===== config.mk =====
export PLATFORM = asap7
export DESIGN_NAME = cbus_arbiter
export DESIGN_NICKNAME = d
export VERILOG_FILES = /design/src/rtl/common_pkg.sv /design/src/rtl/cbus_arbiter_rr_select.sv /design/src/rtl/cbus_arbiter.sv
export SDC_FILE = /design/constraint.sdc
export NUM_CORES = 1
export LEC_CHECK = 0
export BUFFER_PORTS_ARGS = -buffer_cell BUFx2_ASAP7_75t_R
export CAP_MARGIN = 20
export CORE_AREA = 1 1 17.9 18.1
export CORNER = BC
export CTS_CLUSTER_SIZE = 14
export DETAILED_ROUTE_END_ITERATION = 12
export DIE_AREA = 0 0 18.9 19.1
export GPL_ROUTABILITY_DRIVEN = 0
export PLACE_DENSITY_LB_ADDON = 0.3
export REMOVE_ABC_BUFFERS = 1
export SLEW_MARGIN = 0
export SYNTH_ARGS = -nofsm -noshare
export SYNTH_HDL_FRONTEND = slang
export SYNTH_SLANG_ARGS = --single-unit

===== constraint.sdc =====
# times in ps, capacitances in fF
create_clock -name clk -period 130 [get_ports clk]
set_input_delay 0 -clock clk [delete_from_list [all_inputs] [get_ports clk]]
set_output_delay 0 -clock clk [all_outputs]
set_load 2 [all_outputs]

===== src/rtl/common_pkg.sv =====
// Shared CBus transaction types used by the cache-side masters, the arbiter
// and the memory bridge.
package common;

  typedef enum logic [1:0] {
    BURST_FIXED = 2'd0,
    BURST_INCR  = 2'd1,
    BURST_WRAP  = 2'd2
  } cbus_burst_t;

  typedef enum logic [1:0] {
    SIZE_1B = 2'd0,
    SIZE_2B = 2'd1,
    SIZE_4B = 2'd2,
    SIZE_8B = 2'd3
  } cbus_size_t;

  typedef struct packed {
    logic        valid;
    logic        is_write;
    cbus_size_t  size;
    logic [31:0] addr;
    logic [7:0]  strobe;
    logic [63:0] data;
    logic [7:0]  len;
    cbus_burst_t burst;
  } cbus_req_t;

  typedef struct packed {
    logic        ready;
    logic        last;
    logic [63:0] data;
  } cbus_resp_t;

endpackage


===== src/rtl/cbus_arbiter_rr_select.sv =====
// Combinational round-robin picker: first set bit of 'valid' found by
// scanning upward from 'ptr' and wrapping at NUM_REQ.
module rr_select #(
  parameter int NUM_REQ = 2
) (
  input  logic [NUM_REQ-1:0]         valid,
  input  logic [$clog2(NUM_REQ)-1:0] ptr,
  output logic                       found,
  output logic [$clog2(NUM_REQ)-1:0] index
);

  localparam int IW = $clog2(NUM_REQ);

  // Scan from the farthest offset down so the nearest candidate assigns last
  always_comb begin
    int cand;
    found = 1'b0;
    index = '0;
    for (int k = NUM_REQ - 1; k >= 0; k--) begin
      cand = (int'(ptr) + k) % NUM_REQ;
      if (valid[cand[IW-1:0]]) begin
        found = 1'b1;
        index = cand[IW-1:0];
      end
    end
  end

endmodule


===== src/rtl/cbus_arbiter.sv =====
// Round-robin arbiter funnelling several upstream CBus masters onto a single
// downstream slave, holding ownership for a whole burst.
module cbus_arbiter
  import common::*;
#(
  parameter int NUM_REQ = 2
) (
  input  logic                       clk,
  input  logic                       reset,
  input  cbus_req_t                  ireqs  [NUM_REQ],
  output cbus_resp_t                 iresps [NUM_REQ],
  output cbus_req_t                  oreq,
  input  cbus_resp_t                 oresp,
  output logic [$clog2(NUM_REQ)-1:0] grant_idx,
  output logic                       busy
);

  localparam int IW = $clog2(NUM_REQ);

  typedef enum logic {
    IDLE    = 1'b0,
    FORWARD = 1'b1
  } state_t;

  state_t          state;
  state_t          state_next;
  logic [IW-1:0]   rr_ptr;
  logic [NUM_REQ-1:0] req_valid;
  logic            sel_found;
  logic [IW-1:0]   sel_index;
  logic            done;

  always_comb begin
    req_valid = '0;
    for (int i = 0; i < NUM_REQ; i++) begin
      req_valid[i] = ireqs[i].valid;
    end
  end

  rr_select #(
    .NUM_REQ(NUM_REQ)
  ) u_rr_select (
    .valid(req_valid),
    .ptr  (rr_ptr),
    .found(sel_found),
    .index(sel_index)
  );

  assign done = (state == FORWARD) && oresp.ready && oresp.last;

  // The completion edge always lands in IDLE, so a new grant never shares
  // the cycle in which the previous burst finished.
  always_ff @(posedge clk) begin
    if (reset) begin
      state     <= IDLE;
      grant_idx <= '0;
      rr_ptr    <= '0;
    end else begin
      state <= state_next;
      if (state == IDLE && sel_found) begin
        grant_idx <= sel_index;
      end
      if (done) begin
        rr_ptr <= (grant_idx == IW'(NUM_REQ - 1)) ? '0 : grant_idx + IW'(1);
      end
    end
  end

  always_comb begin
    state_next = state;
    case (state)
      IDLE:    if (sel_found) state_next = FORWARD;
      FORWARD: if (done)      state_next = IDLE;
      default: state_next = IDLE;
    endcase
  end

  // Only the owner sees the slave; everyone else reads ready=0 and waits
  always_comb begin
    oreq = '0;
    busy = 1'b0;
    for (int i = 0; i < NUM_REQ; i++) begin
      iresps[i] = '0;
    end
    if (state == FORWARD) begin
      busy              = 1'b1;
      oreq              = ireqs[grant_idx];
      iresps[grant_idx] = oresp;
    end
  end

endmodule


==> flow_metrics.env, run 1 <==
export IMPL_drc=0
export IMPL_ys_types=16
export IMPL_startpoint_type="flop"
export IMPL_dp_cells=1218
export IMPL_clk_latency_ps=33
export IMPL_min_period_over_period_pct=155
export IMPL_die_w_um=18.9
export IMPL_grt_max_degree=33
export IMPL_synthCells=562
export IMPL_maxCapViolations=0
export IMPL_critPathMaxStageDelay_ps=58
export IMPL_grt_pass1_vias=7129
export IMPL_timing_final_ws_setup_ps=-71.8
export IMPL_grt_usage_pct=8.98
export IMPL_cp_max_fo=7
export IMPL_yosysSeqAreaShare_pct=1.77
export IMPL_cts_buffers=3
export IMPL_synth_area_sq_um=49.4
export IMPL_power_w=0.00135
export IMPL_drive_gt1_share_pct=82.5
export IMPL_h_tree_depth=1
export IMPL_path_class="reg -> out"
export IMPL_overflow=0
export IMPL_regToRegEndpoint="grant_idx"
export IMPL_critPathTopFamily="buffers and inverters"
export IMPL_min_from="oresp[64]"
export IMPL_cp_required_ps=130
export IMPL_r2r_start="grant_idx"
export IMPL_synth_top_area_share_pct=53.6
export IMPL_min_to="state"
export IMPL_dieArea_sq_um=361
export IMPL_rsz0062_at_grt="yes"
export IMPL_cts_buffer_depth=2
export IMPL_routed_wl_m3_um=1090
export IMPL_hold_viol_final=0
export IMPL_cpMaxStageDelayCell="DFFHQNx3"
export IMPL_rows=63
export IMPL_drt_wirelength_per_cell_um=2.31
export IMPL_via_per_inst=5.92
export IMPL_fin_skew_ps=1.13
export IMPL_portBuffers=555
export IMPL_synth_avg_cell_area_sq_um=0.0880
export IMPL_powerDensity_mw_per_mm2=13600
export IMPL_routed_wl_um=2880
export IMPL_status="finished, violations left"
export IMPL_wl_m4_um=468
export IMPL_setup_worst_path_start="grant_idx"
export IMPL_max_slew_margin_pct=78.9
export IMPL_cts_root_buffer="BUFx4"
export IMPL_fin_util_pct=34.7
export IMPL_dr_pass1_iters=3
export IMPL_synth_area_leaders="AND2x2, AO21x1, AND3x1"
export IMPL_fmax_mhz=4950
export IMPL_violations="setup timing"
export IMPL_ios=556
export IMPL_clock_sinks=3
export IMPL_first_iter_violations=103
export IMPL_cts_tree="built"
export IMPL_end_kind="output pin"
export IMPL_synth_seq_cells=3
export IMPL_vias=7355
export IMPL_insertedDiodeCount=0
export IMPL_clkTransAtPathRegs_ps=8
export IMPL_place_hpwl_um=2450
export IMPL_die_h_um=19.1
export IMPL_arrival_ps=202
export IMPL_synth_top_cell_by_area="AND2x2"
export IMPL_ff2ff_setup_slack_ps=-27
export IMPL_hold_depth=4
export IMPL_finalNonFillerCells=1243
export IMPL_max_vdd_ir_drop_mv=3.02
export IMPL_hp_class="in -> reg"
export IMPL_crit_chain="BUFx3 > BUFx6f > BUFx16f > AND2x2 > AO21x1 > AND2x2 > BUFx3"
export IMPL_core_sq_um=287
export IMPL_start_util_pct=17.3
export IMPL_p_leak_nw=80.2
export IMPL_layout_min_cycle_time_ps=202
export IMPL_reg2reg_depth=5
export IMPL_slew_viol_final=0
export IMPL_grt_pass1_wl_um=4080
export IMPL_drtAntennaViolNets=0
export IMPL_setup_viol_count_final=254
export IMPL_final_nets=1422
export IMPL_fillers=1516
export IMPL_tightest_slew_ps=67.6
export IMPL_yosysWarnings=1
export IMPL_syn_to_final_growth_pct=101
export IMPL_crit_buf_inv=4
export IMPL_wl_m2_um=977
cell usage after synthesis (all sizes together):
cell    count
NAND3       1
INV         3
AND2      303
AO32        1
AOI211      1
AND4        1
BUF        60
DFFHQN      3
OR3         1
AO21      118
NAND2       2
AND3       67
NOR2        1
worst max-delay path by stage:
stage / endpoint / cells past startpoint
finish: oreq[83] / 7
global route: oreq[83] / 7
CTS: oreq[116] / 6
detailed placement: oreq[32] / 6
global placement: oreq[32] / 6
floorplan: grant_idx / 3
sequential cells by signal (all words and copies together) (netlist names):
| name | flops |
|---|---|
| grant_idx | 1 |
| rr_ptr | 1 |
| state | 1 |
metrics by stage:
step           hold WS [ps]  setup slack, ps  TNS [ps]  area [sq um]
3_5_place_dp           9.26            -35.2     -6166          93.2
3_3_place_gp           9.38            -34.3     -5872          93.2
5_1_grt                3.15            -78.1    -16346          99.4
4_1_cts                2.43            -72.7    -14870          98.9
2_1_floorplan         -4.74             -561   -118509          44.6
6_report               2.66            -71.8    -14745          99.4
worst min-delay path, delay by kind of cell:
family	cells	cell delay (ps)
and+or+nand+nor	2	22
buffers and inverters	2	25
cell usage in the layout (no fill, tap or decap):
cell      instances
INVx3             1
DFFHQNx3          1
DFFHQNx1          2
BUFx16f           3
NAND2x1           2
OR3x1             1
BUFx2           534
AND2x2          278
NAND3x1           1
BUFx24            1
BUFx3            43
NOR2x2            1
AND2x4           25
BUFx4f            2
AO21x1          118
BUFx12f           5
INVx1             1
BUFx6f           24
AOI211x1          1
BUFx4             3
AND4x1            1
AND3x1           67
INVx8             1
AO32x1            1
per-layer routing:
layer	vias to the layer above	track usage [%]	part of all wire [%]
M3	763	14.9	38
M7	-	0	0.14
M1	2926	-	-
M5	2	6.13	12
M6	2	0	0
M2	3413	17.3	34
M4	249	6.55	16
logic make-up (layout without fill, tap and decap cells):
| logic type | count (synthesis) | after routing | share of synthesized area, % |
|---|---|---|---|
| buffers and inverters | 63 | 618 | 10.1 |
| DFF | 3 | 3 | 1.77 |
| AOI/OAI and AO/OA | 120 | 120 | 21.5 |
| and+or+nand+nor | 376 | 376 | 66.7 |
cell type report:
class | instances | area [sq um] | area share, %
timing repair buffer | 611 | 49.1 | 49.4
multi-input combinational | 496 | 45.1 | 45.4
tap | 126 | 3.67 | 3.70
sequential | 3 | 0.904 | 0.909
clock buffer | 4 | 0.379 | 0.381
inverter | 3 | 0.262 | 0.264
repair_timing:
| action | in CTS | in global routing |
|---|---|---|
| setup endpoints to repair | 254 | 255 |
| endpoints found under the hold margin | 3 | 0 |
| hold buffers | 7 | 0 |
| pin swaps | 9 | 6 |
| cloned | 7 | 1 |
| resized for setup | 78 | 10 |
| setup buffers | 6 | 0 |
where the power goes:
| group | internal (W) | leakage, nW | total, W | switching, W |
|---|---|---|---|---|
| logic | 0.000738 | 79.4 | 0.00122 | 0.000482 |
| clock network | 0.0000644 | 0.272 | 0.0000857 | 0.0000213 |
| registers | 0.0000384 | 0.567 | 0.0000419 | 0.00000350 |
No activity file was read; power rests on OpenSTA's default activity.
==> inputs of run 2 (changes only) <==
- HOLD_SLACK_MARGIN: default -> 5.0
- TNS_END_PERCENT: default -> 50
==> run 2 against run 1 <==
Effect of this change:
- the run still ends with setup timing unresolved
- cell count rose by 0.16%
- sequential share of layout area barely moved
- non-clock buffer count rose by 2
- sequential cell count did not move
- sequential power barely moved
- total power rose by 0.14%
- clock power barely moved
- register-to-register slack barely moved
- clock-buffer cell count did not move
- clock skew barely moved
- combinational power barely moved
- routed wire length rose by 0.17%
- largest power group unchanged
- highest routed layer is now M5
==> flow_metrics.env, run 2 (synthesized netlist as in run 1, its figures left out) <==
export IMPL_syn_to_final_growth_pct=101
export IMPL_fmax_mhz=4940
export IMPL_crit_chain="BUFx6f > BUFx6f > AND2x2 > AO21x1 > AND2x2 > BUFx2"
export IMPL_layout_common_cells="BUFx2, AND2x2, AO21x1"
export IMPL_cts_buffers=3
export IMPL_hold_viol_final=0
export IMPL_powerDensity_mw_per_mm2=13600
export IMPL_grt_usage_pct=8.98
export IMPL_final_common_cell="BUFx2"
export IMPL_drtAntennaViolNets=0
export IMPL_grt_pass1_wl_um=4090
export IMPL_cts_buffer_depth=2
export IMPL_arrival_ps=202
export IMPL_tightest_slew_ps=67.4
export IMPL_grt_max_degree=33
export IMPL_cpMaxStageDelayCell="DFFHQNx3"
export IMPL_first_iter_violations=105
export IMPL_setup_viol_count_final=254
export IMPL_slew_viol_final=0
export IMPL_wl_m4_um=463
export IMPL_clock_power_share_pct=6.4
export IMPL_hp_class="in -> reg"
export IMPL_path_class="reg -> out"
export IMPL_clkTransAtPathRegs_ps=8
export IMPL_routed_wl_m3_um=1090
export IMPL_place_hpwl_um=2450
export IMPL_ios=556
export IMPL_p_int_w=0.000842
export IMPL_overflow=0
export IMPL_drc=0
export IMPL_fin_skew_ps=1.15
export IMPL_grt_pass1_vias=7141
export IMPL_drive_gt1_share_pct=82.6
export IMPL_fillers=1513
export IMPL_insertedDiodeCount=0
export IMPL_dr_pass1_iters=3
export IMPL_timing_final_ws_setup_ps=-72.4
export IMPL_final_nets=1424
export IMPL_cp_max_fo=20
export IMPL_power_w=0.00135
export IMPL_dieArea_sq_um=361
export IMPL_vias=7349
export IMPL_p_sw_share_pct=37.6
export IMPL_rows=63
export IMPL_startpoint_type="flop"
export IMPL_combPwrFrac_pct=90.5
export IMPL_portBuffers=555
export IMPL_p_leak_nw=80.3
export IMPL_cts_tree="built"
export IMPL_wl_m2_um=984
export IMPL_die_h_um=19.1
export IMPL_status="finished, violations left"
export IMPL_end_kind="output pin"
export IMPL_min_period_over_period_pct=156
export IMPL_routed_wl_um=2880
export IMPL_cp_required_ps=130
export IMPL_max_slew_margin_pct=78.9
export IMPL_critPathMaxStageDelay_ps=58
export IMPL_largestRegisters="grant_idx: 1 flops, rr_ptr: 1 flops, state: 1 flops"
export IMPL_violations="setup timing"
export IMPL_rsz0062_at_grt="yes"
export IMPL_via_per_inst=5.90
export IMPL_h_tree_depth=1
export IMPL_drt_wirelength_per_cell_um=2.31
export IMPL_core_sq_um=287
export IMPL_fin_area_sq_um=99.5
export IMPL_max_vdd_ir_drop_mv=3.03
export IMPL_placed_area_sq_um=93.2
export IMPL_start_util_pct=17.3
export IMPL_layout_min_cycle_time_ps=202
export IMPL_whs_ps=8.22
export IMPL_maxCapViolations=0
export IMPL_die_w_um=18.9
export IMPL_clock_sinks=3
export IMPL_power_frac_seq_pct=3.1
export IMPL_switchingPower_w=0.000508
export IMPL_clk_latency_ps=33
export IMPL_cts_root_buffer="BUFx4"
## run 2: cell count changes in the layout (fill, tap and decap cells not counted), sizes merged
cell | before | now
BUF | 615 | 617
## run 2: timing repair
| item | CTS | global route |
|---|---|---|
| cloned | 7 | 1 |
| endpoints found under the setup margin | 254 | 255 |
| setup buffers | 6 | 0 |
| hold buffers | 9 | 0 |
| resized for setup | 76 | 12 |
| pin swaps | 9 | 6 |
| hold endpoints to repair | 3 | 0 |
## run 2: per-stage QoR
step	cells	setup TNS (ps)	worst slack (ps)	utilization [%]
2_1_floorplan	502	-118509	-561	-
3_3_place_gp	1218	-5872	-34.3	32.5
3_5_place_dp	1218	-6166	-35.2	32.5
4_1_cts	1244	-14942	-72.7	34.5
5_1_grt	1245	-16347	-78.2	34.7
6_report	1245	-14753	-72.4	34.7
## run 2: path summary, 6_finish.rpt
path | start | endpoint | slack [ps] | depth (start not counted)
min | reset | rr_ptr | 8 | 5
max | grant_idx | oreq[32] | -72 | 6
min reg2reg | rr_ptr | rr_ptr | 43 | 1
max reg2reg | grant_idx | grant_idx | -27 | 5
## run 2: layout make-up
class / instances / area, sq um / share of cell area [%]
clock buffer: 4 / 0.379 / 0.381
inverter: 3 / 0.262 / 0.264
multi-input combinational: 496 / 45.1 / 45.3
sequential: 3 / 0.904 / 0.908
tap: 126 / 3.67 / 3.69
timing repair buffer: 613 / 49.2 / 49.4
## run 2: critical path, delay by kind of cell, from the launching register on
kind	cells	cell delay, ps
and+or+nand+nor	2	34
AOI/OAI and AO/OA	1	17
DFF	1	58
buffers and inverters	3	55
## run 2: routing by layer
metal / GRT usage (%) / part of all wire [%] / up-vias
M1: - / - / 2930
M2: 17.3 / 34 / 3424
M3: 15.0 / 38 / 746
M4: 6.55 / 16 / 249
M5: 6.14 / 12 / 0
M6: 0 / 0 / 0
M7: 0 / 0 / -
## run 2: power by group through the flow
stage / Combinational [W] / Sequential (W) / Clock, W
2_1_floorplan: 0.000664 / 0.0000715 / 0
4_1_cts: 0.00122 / 0.0000420 / 0.0000867
6_report: 0.00122 / 0.0000419 / 0.0000858
3_3_place_gp: 0.00113 / 0.0000425 / 0
3_5_place_dp: 0.00113 / 0.0000426 / 0
5_1_grt: 0.00127 / 0.0000420 / 0.0000910
==> inputs of run 3 (changes only) <==
- CTS_BUF_LIST: default -> BUFx8_ASAP7_75t_R
==> run 3 against run 2 <==
Effect of this change:
- the flow still finishes with violations (setup timing)
- utilization is essentially flat
- sequential share of layout area about the same
- worst hold slack got worse by 2.4 ps
- routed wire length about the same
- clock-buffer cell count down 1
- design area hardly changed
- sequential power hardly changed
- die area is the same
- largest cell class unchanged
- register-to-register slack hardly changed
- sequential cell count unchanged
==> flow_metrics.env, run 3 (synthesized netlist as in run 1, its figures left out) <==
export IMPL_fillers=1517
export IMPL_pre_cts_slack_ps=-35.2
export IMPL_start_util_pct=17.3
export IMPL_fmax_mhz=5020
export IMPL_critPathMaxStageDelay_ps=57
export IMPL_clock_sinks=3
export IMPL_die_w_um=18.9
export IMPL_cpMaxStageDelayCell="DFFHQNx3"
export IMPL_via_per_inst=5.88
export IMPL_powerDensity_mw_per_mm2=14000
export IMPL_drtAntennaViolNets=0
export IMPL_h_tree_depth=1
export IMPL_cts_root_buffer="BUFx8"
export IMPL_crit_buf_inv=3
export IMPL_grt_pass1_vias=7130
export IMPL_p_leak_nw=80.4
export IMPL_drc=0
export IMPL_clk_latency_ps=31
export IMPL_routed_wl_um=2880
export IMPL_power_w=0.00139
export IMPL_ff2ff_setup_slack_ps=-27
export IMPL_fin_tns_setup_ps=-13981
export IMPL_cts_tree="built"
export IMPL_fin_skew_ps=0.525
export IMPL_dieArea_sq_um=361
export IMPL_slew_viol_final=0
export IMPL_placed_area_sq_um=93.2
export IMPL_insertedDiodeCount=0
export IMPL_critPathTopFamily="flip-flops"
export IMPL_final_common_cell="BUFx2"
export IMPL_drt_wirelength_per_cell_um=2.32
export IMPL_layout_common_cells="BUFx2, AND2x2, AO21x1"
export IMPL_dp_cells=1218
export IMPL_final_nets=1422
export IMPL_status="finished, violations left"
export IMPL_die_h_um=19.1
export IMPL_rsz0062_at_grt="yes"
export IMPL_clkTransAtPathRegs_ps=7
export IMPL_grt_max_degree=33
export IMPL_portBuffers=555
export IMPL_syn_to_final_growth_pct=101
export IMPL_hold_viol_final=0
export IMPL_cts_buffers=3
export IMPL_path_class="reg -> out"
export IMPL_max_slew_margin_pct=78.1
export IMPL_vias=7307
export IMPL_core_sq_um=287
export IMPL_hp_class="in -> reg"
export IMPL_crit_chain="BUFx6f > BUFx6f > AND2x2 > AO21x1 > AND2x2 > BUFx2"
export IMPL_grt_usage_pct=8.98
export IMPL_violations="setup timing"
export IMPL_ios=556
export IMPL_end_kind="output pin"
export IMPL_first_iter_violations=104
export IMPL_setup_viol_count_final=254
export IMPL_timing_final_ws_setup_ps=-69.3
export IMPL_overflow=0
export IMPL_cp_max_fo=16
export IMPL_dr_pass1_iters=3
export IMPL_rows=63
export IMPL_arrival_ps=199
export IMPL_largestRegisters="grant_idx: 1 flops, rr_ptr: 1 flops, state: 1 flops"
export IMPL_max_vdd_ir_drop_mv=3.86
export IMPL_tightest_slew_ps=70.1
export IMPL_fin_area_sq_um=99.6
export IMPL_maxCapViolations=0
export IMPL_startpoint_type="flop"
export IMPL_place_hpwl_um=2450
export IMPL_drive_gt1_share_pct=82.5
export IMPL_grt_pass1_wl_um=4080
export IMPL_cp_required_ps=130
export IMPL_layout_min_cycle_time_ps=199
export IMPL_cts_buffer_depth=2
export IMPL_finalNonFillerCells=1243
export IMPL_min_period_over_period_pct=153
[run 3: changes by cell type in the layout (fill, tap and decap cells not counted)]
cell   before  now
BUFx2     536  533
BUFx4       3    0
BUFx8       0    3
INVx1       1    2
[run 3: repair_timing]
| item | in CTS | in global routing |
|---|---|---|
| setup buffers | 6 | 0 |
| pin swaps | 9 | 6 |
| gates cloned | 7 | 1 |
| setup endpoints to repair | 254 | 255 |
| gates resized for setup | 76 | 12 |
| hold buffers | 7 | 0 |
| endpoints found under the hold margin | 3 | 0 |
[run 3: layout make-up]
type / count / area (sq um) / area share [%]
timing repair buffer: 611 / 49.1 / 49.3
multi-input combinational: 496 / 45.1 / 45.3
tap: 126 / 3.67 / 3.69
sequential: 3 / 0.904 / 0.908
clock buffer: 3 / 0.525 / 0.527
inverter: 3 / 0.262 / 0.264
clock inverter: 1 / 0.0437 / 0.0439
[run 3: worst paths after layout]
| check | startpoint | to | depth (start not counted) |
|---|---|---|---|
| setup / recovery | grant_idx | oreq[116] | 6 |
| hold / removal | oresp[64] | state | 4 |
| setup reg to reg | grant_idx | grant_idx | 5 |
| hold reg to reg | rr_ptr | rr_ptr | 1 |
[run 3: per-layer routing]
layer / vias to the layer above / share of wire, % / wire, um / GRT usage (%)
M1: 2926 / - / - / -
M2: 3392 / 34 / 984 / 17.3
M3: 738 / 38 / 1090 / 14.9
M4: 251 / 16 / 462 / 6.55
M5: 0 / 12 / 344 / 6.13
M6: 0 / 0 / 0 / 0
M7: - / 0 / 0 / 0
[run 3: stage by stage]
step	hold WS [ps]	util [%]
4_1_cts	5.36	34.5
2_1_floorplan	-4.74	-
3_5_place_dp	9.26	32.5
3_3_place_gp	9.38	32.5
6_report	5.80	34.7
5_1_grt	6.56	34.7
[run 3: where the power goes]
group | total, W | switching [W] | internal, W
sequential | 0.0000420 | 0.00000349 | 0.0000385
clock | 0.000131 | 0.0000254 | 0.000105
combinational | 0.00122 | 0.000482 | 0.000738
total | 0.00139 | 0.000511 | 0.000882
[run 3: worst min-delay path, cell delays in order]
cell and delay [ps]:
BUFx2 10, BUFx2 15, NAND3x1 9, AND3x1 13
